==> src/rtl/qdiv_seq.sv <==
// Sequential sign-magnitude Q-format divider: restoring division, one quotient bit per clock.
// Divide-by-zero completes in one cycle with a saturated result and ovr set.
module qdiv_seq #(
    parameter int Q = 15,
    parameter int N = 32
) (
    input  logic         clk,
    input  logic         rst,
    input  logic [N-1:0] i_dividend,
    input  logic [N-1:0] i_divisor,
    input  logic         i_start,
    output logic [N-1:0] o_quotient,
    output logic         o_complete,
    output logic         o_busy,
    output logic         ovr
);

    localparam int unsigned NUM_W = N - 1 + Q;
    localparam int unsigned CNT_W = $clog2(N + Q);

    typedef enum logic {
        S_IDLE = 1'b0,
        S_CALC = 1'b1
    } state_t;

    state_t             r_state;
    logic [NUM_W-1:0]   r_num;
    logic [NUM_W-1:0]   r_qm;
    logic [N-1:0]       r_rem;
    logic [N-2:0]       r_div;
    logic               r_sign;
    logic [CNT_W-1:0]   r_cnt;

    logic               w_sign_in;
    logic               w_div_zero;
    logic [N-1:0]       w_rem_sh;
    logic               w_ge;
    logic [N-1:0]       w_rem_nxt;
    logic [NUM_W-1:0]   w_qm_nxt;
    logic               w_ovf;
    logic [N-2:0]       w_mag;
    logic               w_sign_out;

    // One restoring step; the remainder stays below d, so its MSB is always free for the shift.
    always_comb begin
        w_sign_in  = i_dividend[N-1] ^ i_divisor[N-1];
        w_div_zero = (i_divisor[N-2:0] == '0);
        w_rem_sh   = {r_rem[N-2:0], r_num[NUM_W-1]};
        w_ge       = (w_rem_sh >= {1'b0, r_div});
        w_rem_nxt  = w_ge ? (w_rem_sh - {1'b0, r_div}) : w_rem_sh;
        w_qm_nxt   = {r_qm[NUM_W-2:0], w_ge};
        w_ovf      = |w_qm_nxt[NUM_W-1:N-1];
        w_mag      = w_ovf ? {(N-1){1'b1}} : w_qm_nxt[N-2:0];
        w_sign_out = r_sign & (|w_mag);
    end

    always_ff @(posedge clk) begin
        if (rst) begin
            r_state    <= S_IDLE;
            r_num      <= '0;
            r_qm       <= '0;
            r_rem      <= '0;
            r_div      <= '0;
            r_sign     <= 1'b0;
            r_cnt      <= '0;
            o_quotient <= '0;
            o_complete <= 1'b0;
            o_busy     <= 1'b0;
            ovr        <= 1'b0;
        end else begin
            o_complete <= 1'b0;
            case (r_state)
                S_IDLE: begin
                    if (i_start) begin
                        if (w_div_zero) begin
                            o_quotient <= {w_sign_in, {(N-1){1'b1}}};
                            ovr        <= 1'b1;
                            o_complete <= 1'b1;
                        end else begin
                            r_sign  <= w_sign_in;
                            r_num   <= {i_dividend[N-2:0], {Q{1'b0}}};
                            r_div   <= i_divisor[N-2:0];
                            r_rem   <= '0;
                            r_qm    <= '0;
                            r_cnt   <= CNT_W'(N + Q - 1);
                            o_busy  <= 1'b1;
                            r_state <= S_CALC;
                        end
                    end
                end
                S_CALC: begin
                    r_rem <= w_rem_nxt;
                    r_num <= {r_num[NUM_W-2:0], 1'b0};
                    r_qm  <= w_qm_nxt;
                    r_cnt <= r_cnt - CNT_W'(1);
                    // Final bit: form the saturated, sign-corrected result in the same cycle.
                    if (r_cnt == CNT_W'(1)) begin
                        o_quotient <= {w_sign_out, w_mag};
                        ovr        <= w_ovf;
                        o_complete <= 1'b1;
                        o_busy     <= 1'b0;
                        r_state    <= S_IDLE;
                    end
                end
                default: r_state <= S_IDLE;
            endcase
        end
    end

endmodule

==> config.mk <==
export PLATFORM = ihp-sg13g2
export DESIGN_NAME = qdiv_seq
export DESIGN_NICKNAME = d
export VERILOG_FILES = /design/src/rtl/qdiv_seq.sv
export SDC_FILE = /design/constraint.sdc
export NUM_CORES = 1
export LEC_CHECK = 0
export ABC_AREA = 0
export BUFFER_PORTS_ARGS = -buffer_cell sg13g2_buf_2
export CAP_MARGIN = 20
export CELL_PAD_IN_SITES_DETAIL_PLACEMENT = 0
export CELL_PAD_IN_SITES_GLOBAL_PLACEMENT = 1
export CORE_UTILIZATION = 51
export DETAILED_ROUTE_END_ITERATION = 6
export GPL_TIMING_DRIVEN = 0
export PLACE_DENSITY = 0.84
export SYNTH_ARGS = -nofsm -noshare
export SYNTH_HDL_FRONTEND = slang
export SYNTH_SLANG_ARGS = --single-unit
export TNS_END_PERCENT = 5
==> constraint.sdc <==
create_clock -name clk -period 3.3 [get_ports clk]
set_input_delay 0.66 -clock clk [delete_from_list [all_inputs] [get_ports clk]]
set_output_delay 0.66 -clock clk [all_outputs]
set_load 0.01 [all_outputs]
==> metrics.md <==
| Metric | Value |
|---|---|
| Status | `finished with violations` |
| Failing checks | `fanout limit` |
| Final setup margin | `0.657 ns` |
| Clock root buffer | `buf_8` |
| Worst Setup Path Type | `register to register` |
| Initial DRC Count | `701` |
| Synth area leaders | `dfrbpq_1, nand2_1, a21oi_1` |
| Lkg Pwr | `970 nW` |
| Port Buffers | `approximately 100` |
| Final Cycle Share | `0.801` |
| Fin. max-slew vios | `0` |
| # Taps | `0` |
| Total Power | `between 6 and 7 mW` |
| RSZ-0062 raised after global routing | `false` |
| Primary FF master, synth | `dfrbpq_1` |
| Die area | `about 53,000 sq um` |
| DP Worst Slack | `~0.46 ns` |
| Drt pass-1 iters | `6` |
| Critical-path cell list | `buf_8, buf_1, nand2b_1, nand4_1, nor4_1, nand4_1, a221oi_1, or4_1, buf_8, a21oi_2, buf_4, buf_1, nor2_2, a21o_1, nand3_1` |
| I/O Pins | `102` |
| Worst-Skew Late Latency | `0.37 ns` |
| Fin util | `0.636` |
| # hold bufs at CTS | `0` |
| Final Skew | `0.00456 ns` |
| First-pass GRT wire length | `68,500 microns` |
| Final net count | `around 1,800` |
| Largest net degree at the start of global routing | `17` |
| Routed length per instance | `roughly 25 microns` |
| CP max-delay cell | `nor2_2` |
| Total track usage | `0.110` |
| CTS tree | `done` |
| Starting Density | `0.519` |
| Gr ovfl total | `0` |
| Synth area leader | `dfrbpq_1` |
| Critical path endpoint category | `register` |
| Hold Violations, Final | `0` |
| Routed wl Metal3 | `17,400 microns` |
| Library cells used by synthesis | `37` |
| Via count | `between 10,000 and 15,000` |
| CP peak stage delay | `0.27 ns` |
| Critical Path RT | `3.54 ns` |
| Inst Count DP | `1,716` |
| Non-Filler Instances | `1,776` |
| Setup TNS | `0 ns` |
| Max-slew headroom | `0.854` |
| Filler cell count in the final layout | `2,023` |
| Peak supply drop | `5470 uV` |
| Post-synth top area share | `0.453` |
| Power density over the cells | `291 nW/um^2` |
| Metal2 WL | `24,700 microns` |
| CTS HTree Levels | `5` |
| Worst-Margin Slew | `around 0.37 ns` |
| Clk pin slew, worst setup/hold paths | `approximately 0.030 ns` |
| Die height | `between 200 and 250 microns` |
| CP arrival | `2.88 ns` |
| Max-cap violations | `0` |
| Core footprint | `37,700 sq um` |
| Post-CTS Resized | `0` |
| Routed vias/inst | `5.91` |
| Synthesized area | `19,600 sq um` |
| Cells after Synth | `1,352` |
| Critical path peak fanout | `8` |
| Count leader, synth | `dfrbpq_1` |
| CTS Buf Count | `49` |
| Achievable Freq | `378 MHz` |
| Row Count | `51` |
| Share of cells above drive strength 1 | `0.111` |
| Commonest cells post-synth | `dfrbpq_1, nand2_1, nor2_1, a21oi_1, buf_1` |
| Yosys Warn Count | `1` |
| Min Clock Period, post-route | `2.64 ns` |
| Initial antenna violation count | `0` |
| WL Metal4 | `2600 microns` |
| Die extent in x | `231 microns` |
| Diode count | `0` |
| Residual DRC | `0` |
| ANT nets after route | `0` |
| Routability Congestion | `between 0.5 and 0.6` |
| Hold crit path type | `register to register` |
| Setup Viol. Count Final | `0` |
| CP Launch Type | `register` |
| Vias in the first global route | `10,300` |
| FF+latch count, synth | `181` |
| Register area share after synthesis | `0.453` |
| Syn avg cell area | `14.5 sq um` |
| Drt total wl | `44,700 microns` |
| Max Root-Sink Buffers | `3` |
| Pins over their fanout limit | `1` |
| Post-CTS setup buffers | `0` |
| CTS sink count | `181` |
| Layout-stage area growth over the synthesis result | `22.4%` |
| HPWL Detailed | `35,200 microns` |
[path summary, 6_finish.rpt]
path | from | to | slack, ns | cells after the start
setup / recovery | r_div[19] | r_rem[24] | 0.66 | 15
hold / removal | r_num[19] | r_num[20] | 0.30 | 2
setup reg to reg | r_div[19] | r_rem[24] | 0.66 | 15
hold reg to reg | r_num[19] | r_num[20] | 0.30 | 2
[cells by family after synthesis]
| group | share of synthesized area |
|---|---|
| compound gates | 0.135 |
| other cells | 0.000371 |
| flops | 0.453 |
| simple gates | 0.306 |
| mux | 0.00371 |
| buf+inv | 0.0631 |
| xor+xnor | 0.0386 |
[routing by layer]
layer,vias up,track usage,share of wire
Metal5,-,0,0
Metal1,5427,-,-
Metal3,357,0.152,0.39
Metal2,4705,0.299,0.55
Metal4,0,0.00366,0.058
[state kept, by name (all words and copies together) (netlist names)]
signal      flops
o_busy          1
o_complete      1
o_quotient     32
ovr             1
r_cnt           6
r_div          31
r_num          31
r_qm           45
r_rem          31
r_sign          1
r_state         1
[worst max-delay path, delay by kind of cell, from the launching register on]
kind | cells | cell delay [ns]
buffers and inverters | 5 | 0.60
AOI/OAI and AO/OA | 3 | 0.49
DFF | 1 | 0.19
and+or+nand+nor | 7 | 1.22
[placed cells by master (no fill, tap or decap), drive strengths merged, types with 19 or more instances in the layout]
master and n:
buf 359, dfrbpq 181, tiehi 181, nand2 178
nor2 152, a21oi 127, nor3 92, nor2b 81
o21ai 60, a22oi 53, nand3 45, nand2b 43
xnor2 41, inv 39, nor4 28, nand4 22
and2 19
[power by group]
part           internal, mW  switching [mW]
logic                 0.677           0.952
registers              3.13          0.0474
clock network          1.45           0.729
total                  5.25            1.73
[layout make-up]
class / count / area (sq um) / area share
flip-flops and latches: 181 / 8870 / 0.370
clock inverters: 11 / 59.9 / 0.00250
inverters: 28 / 152 / 0.00636
plain buffers: 126 / 1080 / 0.0452
repair buffers: 184 / 1520 / 0.0634
tie cells: 181 / 1310 / 0.0548
clock buffers: 49 / 1500 / 0.0628
multi-input cells: 1016 / 9450 / 0.395
[through the flow]
| stage | instance area, sq um | hold slack (ns) |
|---|---|---|
| global placement | 21800 | 0.290 |
| detailed placement | 22400 | 0.295 |
| floorplan | 20900 | 0.272 |
| finish | 24000 | 0.302 |
| CTS | 24000 | 0.303 |
| global route | 24000 | 0.317 |
Note: power is estimated with default switching activity, not from simulation.
